**config.mk**
```make
export PLATFORM = asap7
export DESIGN_NAME = kv_response_builder
export DESIGN_NICKNAME = d
export VERILOG_FILES = /design/src/rtl/kv_pkg.sv /design/src/rtl/axis_out_reg.sv /design/src/rtl/kv_response_builder.sv
export SDC_FILE = /design/constraint.sdc
export NUM_CORES = 1
export LEC_CHECK = 0
export ABC_CLOCK_PERIOD_IN_PS = 263
export BUFFER_PORTS_ARGS = -buffer_cell BUFx4_ASAP7_75t_R
export CAP_MARGIN = 10
export CELL_PAD_IN_SITES_DETAIL_PLACEMENT = 1
export CELL_PAD_IN_SITES_GLOBAL_PLACEMENT = 1
export CORE_AREA = 1.5 1.5 39.8 40
export CORNER = BC
export CTS_CLUSTER_DIAMETER = 20
export DETAILED_ROUTE_END_ITERATION = 16
export DIE_AREA = 0 0 41.3 41.5
export PLACE_DENSITY = 0.79
export RECOVER_POWER = 50
export SLEW_MARGIN = 25
export SYNTH_ARGS = -nofsm -noshare
export SYNTH_HDL_FRONTEND = slang
export SYNTH_SLANG_ARGS = --single-unit
export TNS_END_PERCENT = 10
```
**constraint.sdc**
```tcl
# times in ps, capacitances in fF
create_clock -name clk -period 263 [get_ports clk]
set_input_delay 52.6 -clock clk [delete_from_list [all_inputs] [get_ports clk]]
set_output_delay 52.6 -clock clk [all_outputs]
set_load 1 [all_outputs]
```
**src/rtl/kv_pkg.sv**
```systemverilog
// rtl/kv_pkg.sv - shared KV descriptor fields, header layout and opcode/status codes
package kv_pkg;

  localparam logic [7:0]  OP_SET    = 8'h01;
  localparam logic [7:0]  OP_GET    = 8'h02;

  localparam logic [7:0]  ST_HIT    = 8'h00;
  localparam logic [7:0]  ST_MISS   = 8'h01;

  localparam logic [15:0] MAGIC     = 16'hFFFF;
  localparam int          HDR_BYTES = 16;

  // Header bit offsets inside the 128-bit request/response header
  localparam int HDR_NET_LSB    = 64;
  localparam int HDR_OP_LSB     = 56;
  localparam int HDR_STATUS_LSB = 48;
  localparam int HDR_TOTLEN_LSB = 32;
  localparam int HDR_MAGIC_LSB  = 0;

  // Descriptor layout shared with the request parser (MSB first)
  typedef struct packed {
    logic [7:0]  opcode;
    logic [7:0]  keylen;
    logic [15:0] vallen;
    logic [63:0] net_meta;
  } kv_meta_t;

  // Response header: totlen reports the value length only for a GET that hit
  function automatic logic [127:0] build_header(input kv_meta_t m, input logic hit);
    logic [127:0] h;
    h = '0;
    h[HDR_NET_LSB +: 64]    = m.net_meta;
    h[HDR_OP_LSB +: 8]      = m.opcode;
    h[HDR_STATUS_LSB +: 8]  = hit ? ST_HIT : ST_MISS;
    h[HDR_TOTLEN_LSB +: 16] = (m.opcode == OP_GET && hit) ? m.vallen : 16'h0000;
    h[HDR_MAGIC_LSB +: 16]  = MAGIC;
    return h;
  endfunction

  // Byte-enable mask with the low nbytes lanes set (nbytes in 1..64)
  function automatic logic [63:0] keep_mask(input logic [6:0] nbytes);
    logic [63:0] m;
    if (nbytes >= 7'd64) begin
      m = '1;
    end else begin
      m = (64'd1 << nbytes) - 64'd1;
    end
    return m;
  endfunction

endpackage

```
**src/rtl/axis_out_reg.sv**
```systemverilog
// rtl/axis_out_reg.sv - single-stage AXI-Stream output register with advance logic
module axis_out_reg #(
  parameter int DATA_WIDTH = 512,
  parameter int KEEP_WIDTH = DATA_WIDTH / 8
) (
  input  logic                  clk,
  input  logic                  rst_n,
  input  logic                  load,
  input  logic [DATA_WIDTH-1:0] load_data,
  input  logic [KEEP_WIDTH-1:0] load_keep,
  input  logic                  load_last,
  output logic                  adv,
  output logic [DATA_WIDTH-1:0] m_axis_tdata,
  output logic [KEEP_WIDTH-1:0] m_axis_tkeep,
  output logic                  m_axis_tlast,
  output logic                  m_axis_tvalid,
  input  logic                  m_axis_tready
);

  // The register may take a new beat when it is empty or its beat leaves this cycle
  assign adv = !m_axis_tvalid || m_axis_tready;

  // Load a new beat on advance; otherwise hold the pending beat unchanged
  always_ff @(posedge clk) begin
    if (!rst_n) begin
      m_axis_tvalid <= 1'b0;
      m_axis_tdata  <= '0;
      m_axis_tkeep  <= '0;
      m_axis_tlast  <= 1'b0;
    end else if (adv) begin
      m_axis_tvalid <= load;
      if (load) begin
        m_axis_tdata <= load_data;
        m_axis_tkeep <= load_keep;
        m_axis_tlast <= load_last;
      end
    end
  end

endmodule

```
**src/rtl/kv_response_builder.sv**
```systemverilog
// rtl/kv_response_builder.sv - merges descriptor, result and value stream into one response packet
module kv_response_builder
  import kv_pkg::*;
#(
  parameter int DATA_WIDTH = 512,
  parameter int META_WIDTH = 96
) (
  input  logic                    clk,
  input  logic                    rst_n,
  input  logic [META_WIDTH-1:0]   s_meta_data,
  input  logic                    s_meta_valid,
  output logic                    s_meta_ready,
  input  logic                    s_res_hit,
  input  logic                    s_res_valid,
  output logic                    s_res_ready,
  input  logic [DATA_WIDTH-1:0]   s_value_data,
  input  logic                    s_value_last,
  input  logic                    s_value_valid,
  output logic                    s_value_ready,
  output logic [DATA_WIDTH-1:0]   m_axis_tdata,
  output logic [DATA_WIDTH/8-1:0] m_axis_tkeep,
  output logic                    m_axis_tlast,
  output logic                    m_axis_tvalid,
  input  logic                    m_axis_tready,
  output logic                    m_err_len
);

  localparam int KEEP_WIDTH  = DATA_WIDTH / 8;
  localparam int CARRY_WIDTH = HDR_BYTES * 8;
  localparam int BODY_WIDTH  = DATA_WIDTH - CARRY_WIDTH;

  localparam logic [1:0] IDLE  = 2'd0;
  localparam logic [1:0] HDR   = 2'd1;
  localparam logic [1:0] VALUE = 2'd2;
  localparam logic [1:0] TAIL  = 2'd3;

  localparam logic [KEEP_WIDTH-1:0] HDR_KEEP = {{(KEEP_WIDTH-HDR_BYTES){1'b0}}, {HDR_BYTES{1'b1}}};

  logic [1:0]             state;
  logic [CARRY_WIDTH-1:0] carry;
  logic [13:0]            beat_cnt;
  logic [13:0]            last_idx;
  logic                   tail_q;
  logic [KEEP_WIDTH-1:0]  last_keep;
  logic                   err_q;

  logic                   adv;
  logic                   load;
  logic [DATA_WIDTH-1:0]  load_data;
  logic [KEEP_WIDTH-1:0]  load_keep;
  logic                   load_last;

  kv_meta_t    meta_in;
  logic        value_pkt_in;
  logic [16:0] in_words;
  logic [16:0] out_words;
  logic [13:0] in_beats;
  logic [13:0] out_beats;
  logic        tail_in;
  logic [19:0] byte_total;
  logic [19:0] byte_m1;
  logic [6:0]  last_bytes;
  logic        accept;
  logic        value_hs;
  logic        counted_last;
  logic        early_last;
  logic        unused_bits;

  // Decode the offered descriptor so everything needed later is latched at acceptance
  assign meta_in      = s_meta_data;
  assign value_pkt_in = (meta_in.opcode == OP_GET) && s_res_hit && (meta_in.vallen != 16'h0000);
  assign in_words     = {1'b0, meta_in.vallen} + 17'd7;
  assign out_words    = {1'b0, meta_in.vallen} + 17'd9;
  assign in_beats     = in_words[16:3];
  assign out_beats    = out_words[16:3];
  assign tail_in      = (out_beats != in_beats);
  assign byte_total   = 20'(HDR_BYTES) + {1'b0, meta_in.vallen, 3'b000};
  assign byte_m1      = byte_total - 20'd1;
  assign last_bytes   = {1'b0, byte_m1[5:0]} + 7'd1;
  assign unused_bits  = ^{meta_in.keylen, OP_SET, in_words[2:0], out_words[2:0], byte_m1[19:6]};

  assign accept        = (state == IDLE) && s_meta_valid && s_res_valid && adv;
  assign s_meta_ready  = accept;
  assign s_res_ready   = accept;
  assign s_value_ready = (state == VALUE) && adv;
  assign value_hs      = s_value_ready && s_value_valid;
  assign counted_last  = (beat_cnt == last_idx);
  assign early_last    = s_value_last && !counted_last;
  assign m_err_len     = err_q;

  // Select the beat offered to the output register for the current state
  always_comb begin
    load      = 1'b0;
    load_data = '0;
    load_keep = '1;
    load_last = 1'b0;
    case (state)
      HDR, TAIL: begin
        load      = adv;
        load_data = {{BODY_WIDTH{1'b0}}, carry};
        load_keep = HDR_KEEP;
        load_last = 1'b1;
      end
      VALUE: begin
        load      = value_hs;
        load_data = {s_value_data[BODY_WIDTH-1:0], carry};
        load_last = early_last || (counted_last && !tail_q);
        load_keep = (counted_last && !tail_q) ? last_keep : '1;
      end
      default: begin
        load = 1'b0;
      end
    endcase
  end

  // Packet sequencing: latch the request, walk the value beats, emit the tail when needed
  always_ff @(posedge clk) begin
    if (!rst_n) begin
      state     <= IDLE;
      carry     <= '0;
      beat_cnt  <= '0;
      last_idx  <= '0;
      tail_q    <= 1'b0;
      last_keep <= '0;
      err_q     <= 1'b0;
    end else begin
      err_q <= 1'b0;
      case (state)
        IDLE: begin
          if (accept) begin
            carry     <= build_header(meta_in, s_res_hit);
            beat_cnt  <= '0;
            last_idx  <= in_beats - 14'd1;
            tail_q    <= tail_in;
            last_keep <= keep_mask(last_bytes);
            state     <= value_pkt_in ? VALUE : HDR;
          end
        end
        HDR: begin
          if (adv) state <= IDLE;
        end
        VALUE: begin
          if (value_hs) begin
            carry    <= s_value_data[DATA_WIDTH-1:BODY_WIDTH];
            beat_cnt <= beat_cnt + 14'd1;
            if (early_last) begin
              err_q <= 1'b1;
              state <= IDLE;
            end else if (counted_last) begin
              err_q <= !s_value_last;
              state <= tail_q ? TAIL : IDLE;
            end
          end
        end
        TAIL: begin
          if (adv) state <= IDLE;
        end
        default: state <= IDLE;
      endcase
    end
  end

  axis_out_reg #(
    .DATA_WIDTH (DATA_WIDTH),
    .KEEP_WIDTH (KEEP_WIDTH)
  ) u_out (
    .clk           (clk),
    .rst_n         (rst_n),
    .load          (load),
    .load_data     (load_data),
    .load_keep     (load_keep),
    .load_last     (load_last),
    .adv           (adv),
    .m_axis_tdata  (m_axis_tdata),
    .m_axis_tkeep  (m_axis_tkeep),
    .m_axis_tlast  (m_axis_tlast),
    .m_axis_tvalid (m_axis_tvalid),
    .m_axis_tready (m_axis_tready)
  );

endmodule

```
**asap7_excerpts/config.mk**
```make
# From asap7/config.mk (excerpt)
# A value set with ?= is a default, which the design's own settings replace.
export DONT_USE_CELLS          = *x1p*_ASAP7* *xp*_ASAP7*
export DONT_USE_CELLS          += SDF* ICG*
export IO_PLACER_H             ?= M4
export IO_PLACER_V             ?= M5
export MIN_ROUTING_LAYER       ?= M2
export MIN_CLK_ROUTING_LAYER   ?= M4
export MAX_ROUTING_LAYER       ?= M7
```
**asap7_excerpts/tech.lef**
```lef
# From asap7/lef/asap7_tech_1x_201209.lef (excerpt)
LAYER M1
  TYPE ROUTING ;
  DIRECTION VERTICAL ;
  PITCH 0.036 ;
  WIDTH 0.018 ;
END M1
LAYER M2
  TYPE ROUTING ;
  DIRECTION HORIZONTAL ;
  WIDTH 0.018 ;
  PITCH 0.045 0.036 ;
END M2
LAYER M3
  TYPE ROUTING ;
  DIRECTION VERTICAL ;
  PITCH 0.036 ;
  WIDTH 0.018 ;
END M3
LAYER M4
  TYPE ROUTING ;
  DIRECTION HORIZONTAL ;
  PITCH 0.048 ;
  WIDTH 0.024 ;
END M4
LAYER M5
  TYPE ROUTING ;
  DIRECTION VERTICAL ;
  PITCH 0.048 ;
  WIDTH 0.024 ;
END M5
LAYER M6
  TYPE ROUTING ;
  DIRECTION HORIZONTAL ;
  PITCH 0.064 ;
  WIDTH 0.032 ;
END M6
LAYER M7
  TYPE ROUTING ;
  DIRECTION VERTICAL ;
  PITCH 0.064 ;
  WIDTH 0.032 ;
  TYPE ROUTING ;
  DIRECTION VERTICAL ;
END M7
# From asap7/lef/asap7sc7p5t_28_R_1x_220121a.lef (excerpt)
SITE asap7sc7p5t
  CLASS CORE ;
  SIZE 0.054 BY 0.270 ;
END asap7sc7p5t
```
**asap7_excerpts/setRC.tcl**
```tcl
# From asap7/setRC.tcl (excerpt)
# Resistance in kohm and capacitance in fF, per um of wire. Final timing uses extracted values instead.
set_layer_rc -layer M2 -resistance 4.62311E-02 -capacitance 1.84542E-01
set_layer_rc -layer M3 -resistance 3.63251E-02 -capacitance 1.53955E-01
set_layer_rc -layer M4 -resistance 2.03083E-02 -capacitance 1.89434E-01
set_layer_rc -layer M5 -resistance 1.93005E-02 -capacitance 1.71593E-01
set_layer_rc -layer M6 -resistance 1.18619E-02 -capacitance 1.76146E-01
set_layer_rc -layer M7 -resistance 1.25311E-02 -capacitance 1.47030E-01
set_wire_rc -signal -resistance 3.23151E-02 -capacitance 1.73323E-01
set_wire_rc -clock -resistance 5.13971E-02 -capacitance 1.44549E-01
```
**asap7_excerpts/cells.lib**
```liberty
/* Parts of the Liberty data used for synthesis and timing (excerpt, values as in the source).
   Cells: for some kinds of gate, the type with the most total area after synthesis (run 1). Some
   cells of the worst setup path after synthesis (run 1) are included. Delay tables are given for
   some arcs of that path. Where several tables fit an arc's edges, the slowest sets its delay;
   tables that set no delay on this path are left out. Further tables are examples, with their first
   few index points only. All files have the units and conditions of the first. Other cells,
   attributes and tables are omitted. */
/* asap7/lib/NLDM/asap7sc7p5t_AO_RVT_FF_nldm_211120.lib.gz */
library (asap7sc7p5t_AO_RVT_FF_nldm_211120) {
  delay_model : table_lookup;
  capacitive_load_unit (1,ff);
  leakage_power_unit : "1pW";
  time_unit : "1ps";
  voltage_unit : "1V";
  nom_temperature : 0;
  nom_voltage : 0.77;
  operating_conditions (PVT_0P77V_0C) {
    process : 1;
    temperature : 0;
    voltage : 0.77;
  }
  cell (AO21x1_ASAP7_75t_R) {
    area : 0.08748;
    leakage_power () {
      value : 82.0151;
    }
    pin (Y) {
      direction : output;
      function : "(A1 * A2) + (B)";
      max_capacitance : 46.08;
    }
    pin (A1) {
      direction : input;
      capacitance : 0.620008;
    }
    pin (A2) {
      direction : input;
      capacitance : 0.634173;
    }
    pin (B) {
      direction : input;
      capacitance : 0.634463;
    }
  }
}
/* asap7/lib/NLDM/asap7sc7p5t_INVBUF_RVT_FF_nldm_220122.lib.gz */
library (asap7sc7p5t_INVBUF_RVT_FF_nldm_211120) {
  cell (INVx1_ASAP7_75t_R) {
    area : 0.04374;
    leakage_power () {
      value : 32.6162;
    }
    pin (Y) {
      direction : output;
      function : "!A";
      max_capacitance : 46.08;
    }
    pin (A) {
      direction : input;
      capacitance : 0.683716;
    }
  }
}
/* asap7/lib/NLDM/asap7sc7p5t_OA_RVT_FF_nldm_211120.lib.gz */
library (asap7sc7p5t_OA_RVT_FF_nldm_211120) {
  lu_table_template (delay_template_7x7_x1) {
    variable_1 : input_net_transition;
    variable_2 : total_output_net_capacitance;
  }
  cell (OA211x2_ASAP7_75t_R) {
    area : 0.11664;
    pin (Y) {
      direction : output;
      function : "(A1 * B * C) + (A2 * B * C)";
      max_capacitance : 92.16;
      timing () {
        related_pin : "C";
        timing_sense : positive_unate;
        timing_type : combinational;
        when : "(A1 * A2 * B)";
        cell_fall (delay_template_7x7_x1) {
          index_1 ("5, 10, 20, 40, 80, 160, 320");
          index_2 ("1.44, 2.88, 5.76, 11.52, 23.04, 46.08, 92.16");
          values ( \
            "27.1437, 30.0481, 34.6625, 42.3958, 56.3538, 83.3534, 137.074", \
            "28.6706, 31.5883, 36.2155, 43.9349, 57.895, 84.929, 138.605", \
            "31.9513, 34.8739, 39.486, 47.2416, 61.2327, 88.2592, 141.959", \
            "39.046, 41.9706, 46.5695, 54.2892, 68.2576, 95.2904, 148.977", \
            "51.105, 54.2167, 59.0118, 66.8086, 80.8461, 107.709, 161.442", \
            "68.6112, 72.0345, 77.2663, 85.5249, 99.8177, 126.838, 180.398", \
            "94.7547, 98.6063, 104.514, 113.382, 128.08, 155.176, 208.584" \
          );
        }
      }
    }
    pin (A1) {
      direction : input;
      capacitance : 0.541166;
    }
    pin (A2) {
      direction : input;
      capacitance : 0.570419;
    }
    pin (B) {
      direction : input;
      capacitance : 0.437017;
    }
    pin (C) {
      direction : input;
      capacitance : 0.447261;
    }
  }
}
/* asap7/lib/NLDM/asap7sc7p5t_SIMPLE_RVT_FF_nldm_211120.lib.gz */
library (asap7sc7p5t_SIMPLE_RVT_FF_nldm_250407) {
  lu_table_template (delay_template_7x7) {
    variable_1 : input_net_transition;
    variable_2 : total_output_net_capacitance;
  }
  power_lut_template (power_template_7x7) {
    variable_1 : input_transition_time;
    variable_2 : total_output_net_capacitance;
  }
  cell (AND2x2_ASAP7_75t_R) {
    area : 0.08748;
    cell_leakage_power : 91.3895;
    leakage_power () {
      value : 91.3895;
    }
    pin (Y) {
      direction : output;
      function : "(A * B)";
      max_capacitance : 92.16;
      internal_power () {
        related_pin : "B";
        rise_power (power_template_7x7) {
          index_1 ("5, 10, 20");
          index_2 ("1.44, 2.88, 5.76");
          values ( \
            "0.577474, 0.596758, 0.615319", \
            "0.568742, 0.585598, 0.606037", \
            "0.557753, 0.568179, 0.590072" \
          );
        }
      }
    }
    pin (A) {
      direction : input;
      capacitance : 0.565527;
    }
    pin (B) {
      direction : input;
      capacitance : 0.577011;
    }
  }
  cell (NAND2x1_ASAP7_75t_R) {
    area : 0.08748;
    pin (Y) {
      direction : output;
      function : "(!A) + (!B)";
      max_capacitance : 46.08;
      timing () {
        related_pin : "B";
        timing_sense : negative_unate;
        timing_type : combinational;
        cell_rise (delay_template_7x7) {
          index_1 ("5, 10, 20, 40, 80, 160, 320");
          index_2 ("0.72, 1.44, 2.88, 5.76, 11.52, 23.04, 46.08");
          values ( \
            "6.22961, 8.31209, 12.2772, 19.9626, 35.14, 65.3641, 125.764", \
            "7.80387, 9.91639, 13.8902, 21.6295, 36.8554, 67.1283, 127.512", \
            "10.0462, 12.84, 17.2648, 25.0184, 40.2995, 70.6058, 131.058", \
            "13.3297, 16.99, 22.7989, 31.8865, 47.2529, 77.6117, 138.115", \
            "18.2496, 23.0692, 30.6842, 42.7136, 61.0688, 91.7357, 152.261", \
            "25.8527, 32.0535, 42.1948, 58.0262, 82.2779, 119.461, 180.477", \
            "38.1517, 46.3585, 59.5284, 80.5217, 112.785, 161.697, 236.168" \
          );
        }
      }
    }
    pin (A) {
      direction : input;
      capacitance : 1.07898;
    }
    pin (B) {
      direction : input;
      capacitance : 1.08055;
    }
  }
}
/* asap7/lib/NLDM/asap7sc7p5t_SEQ_RVT_FF_nldm_220123.lib */
library (asap7sc7p5t_SEQ_RVT_FF_nldm_220123) {
  power_lut_template (passive_power_template_7x1) {
    variable_1 : input_transition_time;
  }
  cell (DFFHQNx1_ASAP7_75t_R) {
    area : 0.2916;
    leakage_power () {
      value : 150.698;
    }
    pin (QN) {
      direction : output;
      function : "IQN";
      max_capacitance : 46.08;
    }
    pin (CLK) {
      direction : input;
      capacitance : 0.52201;
      internal_power () {
        when : "(!D * !QN)";
        fall_power (passive_power_template_7x1) {
          index_1 ("5, 10");
          values ( \
            "0.729938, 0.724046" \
          );
        }
      }
    }
    pin (D) {
      direction : input;
      capacitance : 0.62135;
    }
    ff (IQN,IQNN) {
      clocked_on : "CLK";
      next_state : "!D";
    }
  }
}
```
# Yosys cells after proc, flatten, opt, wreduce, memory -nomap -nowiden
# Index checks and enable logic that the tools add are counted.
totals:
  elab_cells: 79
  register_bits: 802
classes:
  n_lt_le_gt_ge: 1
  mux: 24
  n_reduce_logical: 24
  addsub: 8
  eq_ne: 10
  shift: 1
op_table:
  columns: ["cell", "count"]
  rows:
  - ["$pmux W512 S2", 1]
  - ["$mux W128", 2]
  - ["$pmux W128 S2", 1]
  - ["$mux W64", 2]
  - ["$pmux W64 S2", 1]
  - ["$shl A1 B7 Y64 const A", 1]
  - ["$sub A64 B1 Y64 const B", 1]
  - ["$mux W14", 2]
  - ["$pmux W14 S2", 1]
  - ["$add A16 B3 Y17 const B", 1]
  - ["$add A16 B4 Y17 const B", 1]
  - ["$mux W16", 1]
  - ["$reduce_bool A16 Y1", 1]
  - ["$add A14 B1 Y14 const B", 1]
  - ["$eq A14 B14 Y1", 1]
  - ["$mux W2", 7]
  - ["$ne A14 B14 Y1", 1]
  - ["$sub A14 B1 Y14 const B", 1]
  - ["$logic_and A1 B1 Y1", 9]
  - ["$eq A8 B2 Y1 const B", 1]
  - ["$add A6 B1 Y7 const B", 1]
  - ["$ge A7 B7 Y1 const B", 1]
  - ["$add A5 B6 Y6 const A", 1]
  - ["$pmux W2 S3", 1]
  - ["16 further kinds", 27]

# Depth between registers and ports, before layout
# Gate-level depths: netlist (run 1).
depth:
  ltp_word: 6
  ltp_mapped: 9
  depth_no_buf: 6

# Hierarchy
# A second synthesis (run 1) with hierarchy kept.
hier_totals:
  hier_cells: 3962
  hier_area_um2: 497.032
modules_own_cells:
  columns: ["module", "cells_per_inst", "area_each_um2", "instances"]
  rows:
  - ["axis_out_reg", 2506, 330.412, 1]
  - ["kv_response_builder", 1456, 166.620, 1]

# Least setup slack after synthesis (run 1)
# No wires, ideal clock.
synth_path:
  path_type: "input port to output port"
  startpoint: "in s_meta_valid"
  endpoint: "out s_res_ready"
  path_buffers: 3
  setup_slack_ps: 27.9
  path_stages: 6
  arrival_ps: 182.5
  cell_sequence: "OA211x2 -> NAND2x1 -> INVx1 -> BUFx2 -> BUFx2 -> BUFx2"
synth_via:
  elab_chain_cells: 3
synth_rtl:
  columns: ["element", "line_no", "source"]
  rows:
  - ["from (decl)", "kv_response_builder.sv:11", "input logic s_meta_valid,"]
  - ["$logic_and A1 B1 Y1 (3 in series)", "kv_response_builder.sv:82", "assign accept = (state == IDLE) && s_meta_valid && s_res_valid && adv;"]
  - ["to (decl)", "kv_response_builder.sv:15", "output logic s_res_ready,"]
# Every way passes these cells.

# Worst setup path after layout (run 1)
layout_path:
  startpoint: "reg u_out.m_axis_tvalid"
  endpoint: "reg u_out.m_axis_tdata[91]"
layout_via:
  elab_chain_cells: 6
layout_rtl:
  columns: ["element", "line_no", "source"]
  rows:
  - ["from (decl)", "axis_out_reg.sv:16", "output logic m_axis_tvalid,"]
  - ["from (signal assigned)", "axis_out_reg.sv:31", "m_axis_tvalid <= load;"]
  - ["$logic_not A1 Y1 (*)", "axis_out_reg.sv:21", "assign adv = !m_axis_tvalid || m_axis_tready;"]
  - ["$logic_or A1 B1 Y1 (*)", "axis_out_reg.sv:21", null]
  - ["$logic_and A1 B1 Y1", "kv_response_builder.sv:85", "assign s_value_ready = (state == VALUE) && adv;"]
  - ["$logic_and A1 B1 Y1", "kv_response_builder.sv:86", "assign value_hs = s_value_ready && s_value_valid;"]
  - ["$pmux W1 S2", "kv_response_builder.sv:97", "case (state)"]
  - ["$reduce_and A2 Y1 (no line) (*)", null, null]
  - ["to (signal assigned)", "axis_out_reg.sv:33", "m_axis_tdata <= load_data;"]
  - ["to (decl)", "axis_out_reg.sv:13", "output logic [DATA_WIDTH-1:0] m_axis_tdata,"]
# Mark *: on every way between the ends. The rest lies on a longest branch, timed or not.
# A chain may end at the register's enable or synchronous reset.

# The excerpt's cells in the synthesized netlist (run 1)
synth_cell_usage:
  columns: ["lib_cell", "count", "area_um2"]
  rows:
  - ["DFFHQNx1", 690, 201.204]
  - ["AND2x2", 418, 36.567]
  - ["AO21x1", 415, 36.304]
  - ["INVx1", 595, 26.025]
  - ["OA211x2", 33, 3.849]
  - ["NAND2x1", 39, 3.412]
  - ["other types (28)", 1544, 141.105]
  - ["all cells", 3734, 448.466]

# Slew, load and delay along the worst setup path after synthesis (run 1)
# No wires, ideal clock.
synth_path_start:
  path_type: "input port to output port"
  input_arrival_ps: 52.6
synth_path_arcs:
  columns: ["lib_cell", "arc", "edge_in_out", "input_slew_ps", "fanout", "output_load_fF", "arc_delay_ps"]
  rows:
  - ["OA211x2", "C -> Y", "fall -> fall", 0.0, 6, 4.25, 30.7]
  - ["NAND2x1", "B -> Y", "fall -> rise", 18.2, 3, 2.46, 15.4]
  - ["INVx1", "A -> Y", "rise -> fall", 21.4, 6, 3.46, 16.1]
  - ["BUFx2", "A -> Y", "fall -> fall", 21.1, 10, 5.84, 24.5]
  - ["BUFx2", "A -> Y", "fall -> fall", 17.7, 11, 7.43, 25.4]
  - ["BUFx2", "A -> Y", "fall -> fall", 21.4, 1, 1.00, 17.8]
synth_capture:
  arrival_ps: 182.5
  required_time_ps: 210.4
  setup_slack_ps: 27.9

==> results of run 1 <==
==> power groups by stage <==
stage / combinational, uW / clock [uW] / sequential, uW
floorplan: 3640 / 0 / 5010
global route: 5410 / 3360 / 4900
global placement: 5070 / 0 / 5030
finish: 5200 / 3220 / 4890
CTS: 5250 / 3250 / 4890
detailed placement: 5090 / 0 / 5030
==> flip-flops by register name, summed over array words and instances (netlist names) <==
signal and flops:
u_out.m_axis_tvalid 1, state 2, u_out.m_axis_tkeep 8, last_idx 14
last_keep 8, tail_q 1, carry 128, m_err_len 1
u_out.m_axis_tlast 1, u_out.m_axis_tdata 512, beat_cnt 14
==> worst max-delay path: cells and delay by family, from the launching register on <==
family	cells	cell delay (ps)
AND/OR/NAND/NOR	2	20
AO/OA/AOI/OAI	2	57
buffers and inverters	4	69
flip-flops	1	43
==> final cells by class <==
| class | instances | share of cell area [%] |
|---|---|---|
| Inverter | 595 | 4.359 |
| Tap cell | 356 | 1.732 |
| Timing Repair Buffer | 1500 | 24.94 |
| Sequential cell | 690 | 33.57 |
| Clock buffer | 61 | 2.627 |
| Clock inverter | 10 | 0.2481 |
| Multi-Input combinational cell | 2087 | 32.52 |
==> timing repair <==
action	in CTS	in global routing
hold endpoints to repair	125	0
setup buffers	11	0
pin swaps	3	13
gates cloned	1	0
gates resized for setup	15	4
endpoints found under the setup margin	3	80
hold buffers	168	0
==> synth_stat cells, drive strengths merged <==
cell type  instances  area [sq um]
XOR2              11         1.779
NOR3               4        0.6415
NAND2             39         3.412
AO22               3        0.3937
OR5                5        0.5832
AOI211             4        0.6998
OA31               3        0.6561
OR2                6        0.5249
OA21             220         22.45
OR3              148         12.96
DFFHQN           690         201.2
OA22               1        0.1458
AND4               5        0.5103
OAI22              1        0.1458
OAI21              3        0.3499
OA211             33         3.849
INV              595         26.03
XNOR2             14         2.245
AO32             114         13.30
AOI221             3        0.6124
AOI21              3        0.3499
AND3             403         35.25
AND2             419         36.71
OR4               11         1.123
AO21             415         36.30
NAND3              4        0.6415
NOR2             212         18.55
BUF              362         26.61
AO221              3        0.4374
==> placed cells by master, fill, tap and decap left out, types with 14 or more instances in the layout <==
cell type / instances
OA211x2: 33
NOR2x1: 211
AO21x1: 415
AND2x2: 417
XNOR2x2: 14
INVx1: 592
NAND2x1: 37
BUFx3: 80
BUFx16f: 35
BUFx4: 1185
DFFHQNx1: 687
BUFx6f: 49
OA21x2: 220
OR3x1: 147
AO32x1: 114
AND3x1: 403
BUFx2: 190
==> through the flow <==
stage	utilization [%]	TNS [ps]	cell area (sq um)	setup WS, ps
2_1_floorplan	-	0	448.5	27.85
3_3_place_gp	38.78	-23.25	569.2	-2.705
3_5_place_dp	38.78	-48.16	569.2	-5.188
4_1_cts	40.88	-18.70	600.0	-9.445
5_1_grt	40.84	-136.1	599.4	-9.322
6_report	40.84	-44.69	599.4	-3.700
==> path summary, 6_finish.rpt <==
kind,from,endpoint
setup / recovery,u_out.m_axis_tvalid,u_out.m_axis_tdata[91]
hold / removal,s_meta_data[3],carry[67]
setup reg to reg,u_out.m_axis_tvalid,u_out.m_axis_tdata[91]
hold reg to reg,last_idx[2],last_idx[2]
==> metal layers <==
layer / share of wire, % / track usage [%] / vias to the layer above
M7: 0.017 / 0 / -
M2: 34 / 23.57 / 20800
M4: 14 / 6.376 / 929
M5: 9.2 / 5.498 / 8
M1: - / - / 14330
M3: 43 / 21.16 / 2718
M6: 0 / 0 / 2
==> cells by family (layout without fill, tap and decap cells) <==
group / after synthesis / in the layout / share of synthesized area, %
compound gates: 806 / 806 / 17.77
flops: 690 / 690 / 44.86
simple gates: 1256 / 1256 / 24.73
xor+xnor: 25 / 25 / 0.8973
buf+inv: 957 / 2166 / 11.74
==> results.py, run 1 <==
metrics = {
    "floorplanning": {
        "io-pin-count": 1198,
        "die_area_sq_um": 1714,
        "die_h_um": 41.50,
        "core_area_sq_um": 1468,
        "initial_core_util_pct": 30.55,
        "die_width_um": 41.30,
        "rows": 142,
    },
    "pwr": {
        "p_leak_uw": 0.4306,
        "p_per_area_nw_per_um2": 22200,
        "pwr-share-seq_pct": 36.7,
        "intPower_uw": 8713,
        "switching_share_pct": 34.51,
        "power_uw": 13300,
        "comb_power_share_pct": 39.1,
        "power.switching_uw": 4591,
        "p_clk_share_pct": 24.2,
        "vdd_drop_max_v": 0.01280,
    },
    "critical_path": {
        "slowest_delay_ps": 45,
        "worst-endpoint-arrival_ps": 330,
        "reg2reg_setup_slack_ps": -4,
        "crit_required_ps": 327,
        "cp_cell_sequence": "BUFx3 > BUFx3 > NOR2x2 > AOI21x1 > BUFx6f > BUFx6f > OA21x2 > NOR2x1",
        "crit_fanout": 77,
        "cp_slowest_cell": "OA21x2",
        "cp-start-kind": "flip-flop",
        "critical_path_class": "reg2reg",
        "endpoint_kind": "flip-flop",
        "rr_worst_depth": 8,
    },
    "timing": {
        "skew_ps": 7.773,
        "fin_hold_ws_ps": 8.964,
        "setup_slack_ps": -3.700,
        "finalSetupViolations": 24,
        "fmax_mhz": 3750,
        "min_period_over_period_pct": 101.4,
        "report.final.slew_viol_count": 0,
        "slew_headroom_pct": 30.16,
        "period_minus_slack_ps": 266.7,
        "rsz0062_at_grt": "yes",
        "timing.final.hold_violations": 0,
        "worst_pin_slew_ps": 223.5,
    },
    "drt": {
        "dr_wl_m3_um": 7370,
        "drtIter0Drc": 845,
        "wl_per_cell_um": 3.244,
        "antenna_left": 0,
        "via_per_inst": 7.319,
        "drc": 0,
        "first_pass_iters": 4,
        "m2_length_um": 5914,
        "vias": 38780,
        "routed_wl_um": 17190,
        "wl_m4_um": 2324,
    },
    "run_status": {
        "status": "finished with violations",
        "violations": "setup timing",
    },
    "grt": {
        "grt_pass1_vias": 35510,
        "grt_pass1_wl_um": 23720,
        "gr-total-overflow": 0,
        "grt_max_degree": 106,
        "grt_use_total_pct": 11.44,
    },
    "placed_design": {
        "place_congestion": 0.6261,
        "portBuffers": 1189,
        "place_inst": 5048,
        "hpwl_um": 13260,
    },
    "clocking": {
        "cts_buffer_depth": 3,
        "cts-htree-levels": 2,
        "cts_tree": "done",
        "cts_sinks": 690,
        "clk_latency_ps": 77,
        "cts_inserted_buffers": 39,
        "cts_root_buffer": "BUFx8",
        "clkSlewWorstSetupHoldPaths_ps": 17,
    },
    "synthesis": {
        "ys_types": 34,
        "syn-mean-instance-area_sq_um": 0.1201,
        "netlist_instances": 3734,
        "ys_seq_area_share_pct": 44.86,
        "ys_seq_elements": 690,
        "yosys_warnings": 1,
        "synth_fp_nets": 4350,
        "synth.cell_area_sq_um": 448.5,
    },
    "final_layout": {
        "diodes": 0,
        "multi_input_area_sq_um": 194.9,
        "final_cells": 5299,
        "layout.nets": 5529,
        "drive_gt1_share_pct": 46.29,
        "num-fill-cells": 9144,
        "ff_latch_area_sq_um": 201.2,
        "area_delta_synth_final_pct": 33.66,
    },
    "min_path": {
        "hold_path_depth": 3,
        "holdCritPathClass": "in2reg",
    },
    "flow_run": {
        "max_cap_violations": 0,
    },
}
Power figures use the tool's default switching activity.
==> run 2: changes to the inputs <==
--- a/config.mk
+++ b/config.mk
@@ -5,7 +5,6 @@
 export SDC_FILE = /design/constraint.sdc
 export NUM_CORES = 1
 export LEC_CHECK = 0
-export ABC_CLOCK_PERIOD_IN_PS = 263
 export BUFFER_PORTS_ARGS = -buffer_cell BUFx4_ASAP7_75t_R
 export CAP_MARGIN = 10
 export CELL_PAD_IN_SITES_DETAIL_PLACEMENT = 1
@@ -17,6 +16,7 @@
 export DIE_AREA = 0 0 41.3 41.5
 export PLACE_DENSITY = 0.79
 export RECOVER_POWER = 50
+export REMOVE_ABC_BUFFERS = 1
 export SLEW_MARGIN = 25
 export SYNTH_ARGS = -nofsm -noshare
 export SYNTH_HDL_FRONTEND = slang
==> results.py, run 2 (synthesis results as in run 1) <==
metrics = {
    "drt": {
        "via_per_inst": 7.282,
        "drtIter0Drc": 740,
        "routed_wl_um": 16940,
        "drc": 0,
        "first_pass_iters": 4,
        "antenna_left": 0,
        "vias": 38620,
        "wl_per_cell_um": 3.195,
    },
    "grt": {
        "grt_pass1_wl_um": 23530,
        "grt_pass1_vias": 35780,
        "grt_max_degree": 85,
        "grt_use_total_pct": 11.28,
        "gr-total-overflow": 0,
    },
    "pwr": {
        "vdd_drop_max_v": 0.01545,
        "p_per_area_nw_per_um2": 22410,
        "p_leak_uw": 0.4329,
    },
    "critical_path": {
        "crit_buf_inv": 3,
        "rr_worst_depth": 6,
        "slowest_delay_ps": 49,
        "cp-start-kind": "flip-flop",
        "crit_required_ps": 331,
        "endpoint_kind": "flip-flop",
        "path_delay_family": "compound AO/OA/AOI/OAI gates",
        "worst-endpoint-arrival_ps": 337,
        "reg2reg_setup_slack_ps": -6,
        "crit_fanout": 57,
        "cp_slowest_cell": "DFFHQNx2",
        "cp_cell_sequence": "INVx2 > OA211x2 > BUFx3 > BUFx12f > AO32x1 > OA21x2",
        "critical_path_class": "reg2reg",
        "r2r_start": "state[1]",
        "r2r-end": "carry[94]",
    },
    "min_path": {
        "holdCritPathClass": "in2reg",
        "hold_end": "carry[103]",
        "hp-start": "s_meta_data[39]",
        "hold_path_depth": 3,
    },
    "floorplanning": {
        "initial_core_util_pct": 30.55,
        "io-pin-count": 1198,
        "core_area_sq_um": 1468,
        "die_h_um": 41.50,
        "die_area_sq_um": 1714,
        "rows": 142,
        "die_width_um": 41.30,
    },
    "timing": {
        "report.final.slew_viol_count": 0,
        "finalSetupViolations": 22,
        "slew_headroom_pct": 36.09,
        "rsz0062_at_grt": "yes",
        "worst_pin_slew_ps": 204.5,
        "period_minus_slack_ps": 268.7,
        "setup_slack_ps": -5.717,
        "fmax_mhz": 3721,
        "min_period_over_period_pct": 102.2,
        "finalSetupTns_ps": -58.23,
        "timing.final.hold_violations": 0,
        "fin_hold_ws_ps": 9.958,
        "skew_ps": 9.499,
    },
    "clocking": {
        "cts_inserted_buffers": 40,
        "clkSlewWorstSetupHoldPaths_ps": 15,
        "cts_sinks": 690,
        "clk_latency_ps": 77,
        "cts_tree": "done",
        "cts_buffer_depth": 3,
        "cts-htree-levels": 2,
        "cts_root_buffer": "BUFx8",
    },
    "final_layout": {
        "ff_latch_area_sq_um": 201.2,
        "final_cells": 5303,
        "largest_reg_flops": 512,
        "area_delta_synth_final_pct": 34.14,
        "diodes": 0,
        "final_core_util_pct": 40.98,
        "drive_gt1_share_pct": 46.27,
        "layout.nets": 5536,
        "multi_input_area_sq_um": 194.9,
        "num-fill-cells": 9142,
        "final_common_cell": "BUFx4",
        "top_register": "u_out.m_axis_tdata",
        "reg_top3": "u_out.m_axis_tdata (512), carry (128)",
        "layout_common_cells": "BUFx4 (1187), DFFHQNx1 (689), INVx1 (592)",
    },
    "placed_design": {
        "portBuffers": 1189,
        "place_inst": 5060,
        "hpwl_um": 13000,
        "place_ws_ps": 0.8439,
        "place_congestion": 0.5828,
    },
    "run_status": {
        "violations": "setup timing",
        "status": "finished with violations",
    },
    "flow_run": {
        "max_cap_violations": 0,
    },
}
[run 2: cell count changes in the layout (fill, tap and decap cells not counted), moves of 2 or more]
| cell | delta |
|---|---|
| BUFx2 | -24 |
| BUFx3 | +16 |
| BUFx6f | +4 |
| INVx3 | +4 |
| BUFx12 | +3 |
| INVx6 | -3 |
| BUFx12f | +2 |
| BUFx4 | +2 |
| CKINVDCx6p67 | +2 |
| DFFHQNx1 | +2 |
| DFFHQNx2 | -2 |
[run 2: timing repair]
item / 4_1_cts / 5_1_grt
setup endpoints to repair: 3 / 32
cloned: 2 / 0
pin swaps: 3 / 17
hold buffers: 161 / 1
setup buffers: 9 / 1
hold endpoints to repair: 106 / 1
resized for setup: 10 / 3
[run 2: worst register-to-register path, stage by stage (launching register included)]
cell	delay, ps
DFFHQNx2	49
INVx2	13
OA211x2	34
BUFx3	25
BUFx12f	33
AO32x1	89
OA21x2	18
[run 2: power by group]
group | total (uW) | internal [uW] | switching [uW]
logic | 5400 | 2460 | 2940
registers | 4890 | 4700 | 194
clock network | 3190 | 1680 | 1510
[run 2: metrics by stage]
| step | area, sq um | power [uW] |
|---|---|---|
| after CTS | 601.3 | 13490 |
| final | 601.6 | 13480 |
| after floorplan | 421.9 | 5532 |
| after detailed placement | 570.8 | 10240 |
| after global placement | 570.8 | 10210 |
| after global routing | 601.6 | 13840 |
[run 2: worst max path at each step]
stage,start,endpoint,slack [ps],cells after the start
after floorplan,state[1],state[0],-869,5
after global placement,m_axis_tready,carry[17],5,7
after detailed placement,m_axis_tready,carry[23],0.8,7
after CTS,u_out.m_axis_tvalid,s_res_ready,-0.2,5
after global routing,state[1],s_res_ready,-0.4,5
final,state[1],carry[94],-6,6
[run 2: layout make-up]
class	count	share of cell area [%]
sequential	690	33.45
clock inverter	11	0.3078
clock buffer	58	2.581
timing repair buffer	1506	25.20
inverter	595	4.338
tap	356	1.726
multi-input combinational	2087	32.40
[run 2: metal layers]
metal	global-route usage (%)	part of all wire (%)	wire, um
M3	20.45	42	7097
M6	0	0	0
M4	7.262	15	2562
M7	0	0	0
M5	5.694	9.2	1555
M2	22.56	34	5726
==> run 3: changes to the inputs <==
--- a/config.mk
+++ b/config.mk
@@ -5,7 +5,7 @@
 export SDC_FILE = /design/constraint.sdc
 export NUM_CORES = 1
 export LEC_CHECK = 0
-export BUFFER_PORTS_ARGS = -buffer_cell BUFx4_ASAP7_75t_R
+export BUFFER_PORTS_ARGS = -buffer_cell BUFx2_ASAP7_75t_R
 export CAP_MARGIN = 10
 export CELL_PAD_IN_SITES_DETAIL_PLACEMENT = 1
 export CELL_PAD_IN_SITES_GLOBAL_PLACEMENT = 1
==> results.py, run 3 (synthesis results as in run 1) <==
metrics = {
    "timing": {
        "timing.final.hold_violations": 0,
        "fmax_mhz": 3822,
        "slew_headroom_pct": 24.88,
        "min_period_over_period_pct": 99.48,
        "period_minus_slack_ps": 261.6,
        "skew_ps": 10.80,
        "finalSetupTns_ps": 0,
        "worst_pin_slew_ps": 240.4,
        "finalSetupViolations": 0,
        "report.final.slew_viol_count": 0,
        "fin_hold_ws_ps": 6.241,
    },
    "floorplanning": {
        "die_h_um": 41.50,
        "die_area_sq_um": 1714,
        "rows": 142,
        "io-pin-count": 1198,
        "core_area_sq_um": 1468,
        "initial_core_util_pct": 30.55,
        "die_width_um": 41.30,
    },
    "grt": {
        "grt_pass1_vias": 36980,
        "grt_use_total_pct": 11.34,
        "gr-total-overflow": 0,
        "grt_pass1_wl_um": 23890,
        "grt_max_degree": 96,
    },
    "critical_path": {
        "path_delay_family": "buffers and inverters",
        "worst-endpoint-arrival_ps": 328,
        "r2r_start": "u_out.m_axis_tvalid",
        "crit_top_cell": "BUFx6f",
        "rr_worst_depth": 10,
        "r2r-end": "u_out.m_axis_tdata[353]",
        "cp_cell_sequence": "BUFx3 > BUFx6f > NOR2x2 > BUFx6f > AOI21x1 > BUFx6f > BUFx24 > AND3x1 > AO21x1 > AND2x2",
        "crit_fanout": 52,
        "crit_buf_inv": 5,
        "crit_path_start": "u_out.m_axis_tvalid",
        "reg2reg_setup_slack_ps": 1,
        "slowest_delay_ps": 45,
        "cp-start-kind": "flip-flop",
        "cp_slowest_cell": "DFFHQNx1",
        "critical_path_class": "reg2reg",
        "endpoint_kind": "flip-flop",
        "crit_required_ps": 329,
    },
    "clocking": {
        "cts_buffer_depth": 3,
        "cts_tree": "done",
        "clk_latency_ps": 77,
        "cts_inserted_buffers": 39,
        "cts-htree-levels": 2,
        "cts_sinks": 690,
        "cts_root_buffer": "BUFx8",
        "clkSlewWorstSetupHoldPaths_ps": 21,
    },
    "drt": {
        "drtIter0Drc": 855,
        "routed_wl_um": 17070,
        "drc": 0,
        "via_per_inst": 7.303,
        "first_pass_iters": 5,
        "antenna_left": 0,
        "wl_per_cell_um": 3.136,
        "vias": 39760,
    },
    "final_layout": {
        "final_cells": 5445,
        "drive_gt1_share_pct": 47.83,
        "top_register": "u_out.m_axis_tdata",
        "largest_reg_flops": 512,
        "reg_top3": "u_out.m_axis_tdata (512), carry (128)",
        "num-fill-cells": 9234,
        "area_delta_synth_final_pct": 28.71,
        "diodes": 0,
        "layout_common_cells": "BUFx2 (1514), DFFHQNx1 (688), INVx1 (592)",
        "final_common_cell": "BUFx2",
        "layout.nets": 5677,
    },
    "pwr": {
        "p_clk_share_pct": 24.5,
        "intPower_uw": 8515,
        "vdd_drop_max_v": 0.01208,
        "pwr-share-seq_pct": 37.1,
        "power_uw": 13170,
        "switching_share_pct": 35.35,
        "comb_power_share_pct": 38.4,
        "p_leak_uw": 0.3973,
        "p_per_area_nw_per_um2": 22820,
        "power.switching_uw": 4656,
    },
    "flow_run": {
        "max_cap_violations": 0,
    },
    "min_path": {
        "hold_path_depth": 4,
        "hold_end": "u_out.m_axis_tdata[170]",
        "hp-start": "s_value_data[42]",
        "holdCritPathClass": "in2reg",
    },
    "placed_design": {
        "place_inst": 5039,
        "place_congestion": 0.5940,
        "portBuffers": 1189,
        "hpwl_um": 12640,
    },
    "run_status": {
        "status": "finished clean",
    },
}
run 3: area by class of cell:
class	instances	area, sq um	area share (%)
clock buffer	60	15.83	2.743
clock inverter	9	1.589	0.2753
tap	356	10.38	1.798
multi-input combinational	2087	195.0	33.78
timing repair buffer	1648	127.1	22.02
inverter	595	26.11	4.524
sequential	690	201.2	34.86
run 3: worst reg2reg max path, stage by stage (launching register included):
cell and delay [ps]:
DFFHQNx1 45, BUFx3 18, BUFx6f 13, NOR2x2 9, BUFx6f 14, AOI21x1 16, BUFx6f 20, BUFx24 35
AND3x1 52, AO21x1 12, AND2x2 15
run 3: what timing repair did:
item,4_1_cts,5_1_grt
hold endpoints to repair,244,1
gates cloned,2,0
hold buffers,322,1
pin swaps,4,3
setup buffers,13,0
gates resized for setup,16,5
endpoints found under the setup margin,3,28
run 3: how the worst max path moves through the flow:
| stage | to | slack, ps | cells after the start |
|---|---|---|---|
| 2_1_floorplan | state[0] | -869 | 5 |
| 3_3_place_gp | u_out.m_axis_tdata[287] | 14 | 10 |
| 3_5_place_dp | u_out.m_axis_tdata[304] | 11 | 10 |
| 4_1_cts | s_meta_ready | -2 | 5 |
| 5_1_grt | u_out.m_axis_tdata[353] | -1 | 10 |
| 6_report | u_out.m_axis_tdata[353] | 1 | 10 |
run 3: metal layers:
layer / routed length (um) / share of wire [%] / track usage, % / up-vias
M1: - / - / - / 14620
M2: 5561 / 33 / 22.52 / 21160
M3: 7369 / 43 / 21.34 / 3195
M4: 2742 / 16 / 7.147 / 780
M5: 1400 / 8.2 / 5.048 / 6
M6: 0 / 0 / 0 / 0
M7: 0 / 0 / 0 / -
run 3: stage by stage:
stage	instance area (sq um)	util, %	setup WS [ps]
2_1_floorplan	421.9	-	-869.2
3_3_place_gp	534.4	36.41	14.16
3_5_place_dp	534.4	36.41	11.49
4_1_cts	577.2	39.32	-2.067
5_1_grt	577.2	39.32	-1.371
6_report	577.2	39.32	1.375
run 3: power groups by stage:
| stage | clock network, uW | logic, uW | registers [uW] |
|---|---|---|---|
| after global routing | 3350 | 5250 | 4910 |
| after detailed placement | 0 | 4790 | 5030 |
| final | 3220 | 5060 | 4890 |
| after floorplan | 0 | 1120 | 4410 |
| after CTS | 3240 | 5040 | 4900 |
| after global placement | 0 | 4760 | 5030 |
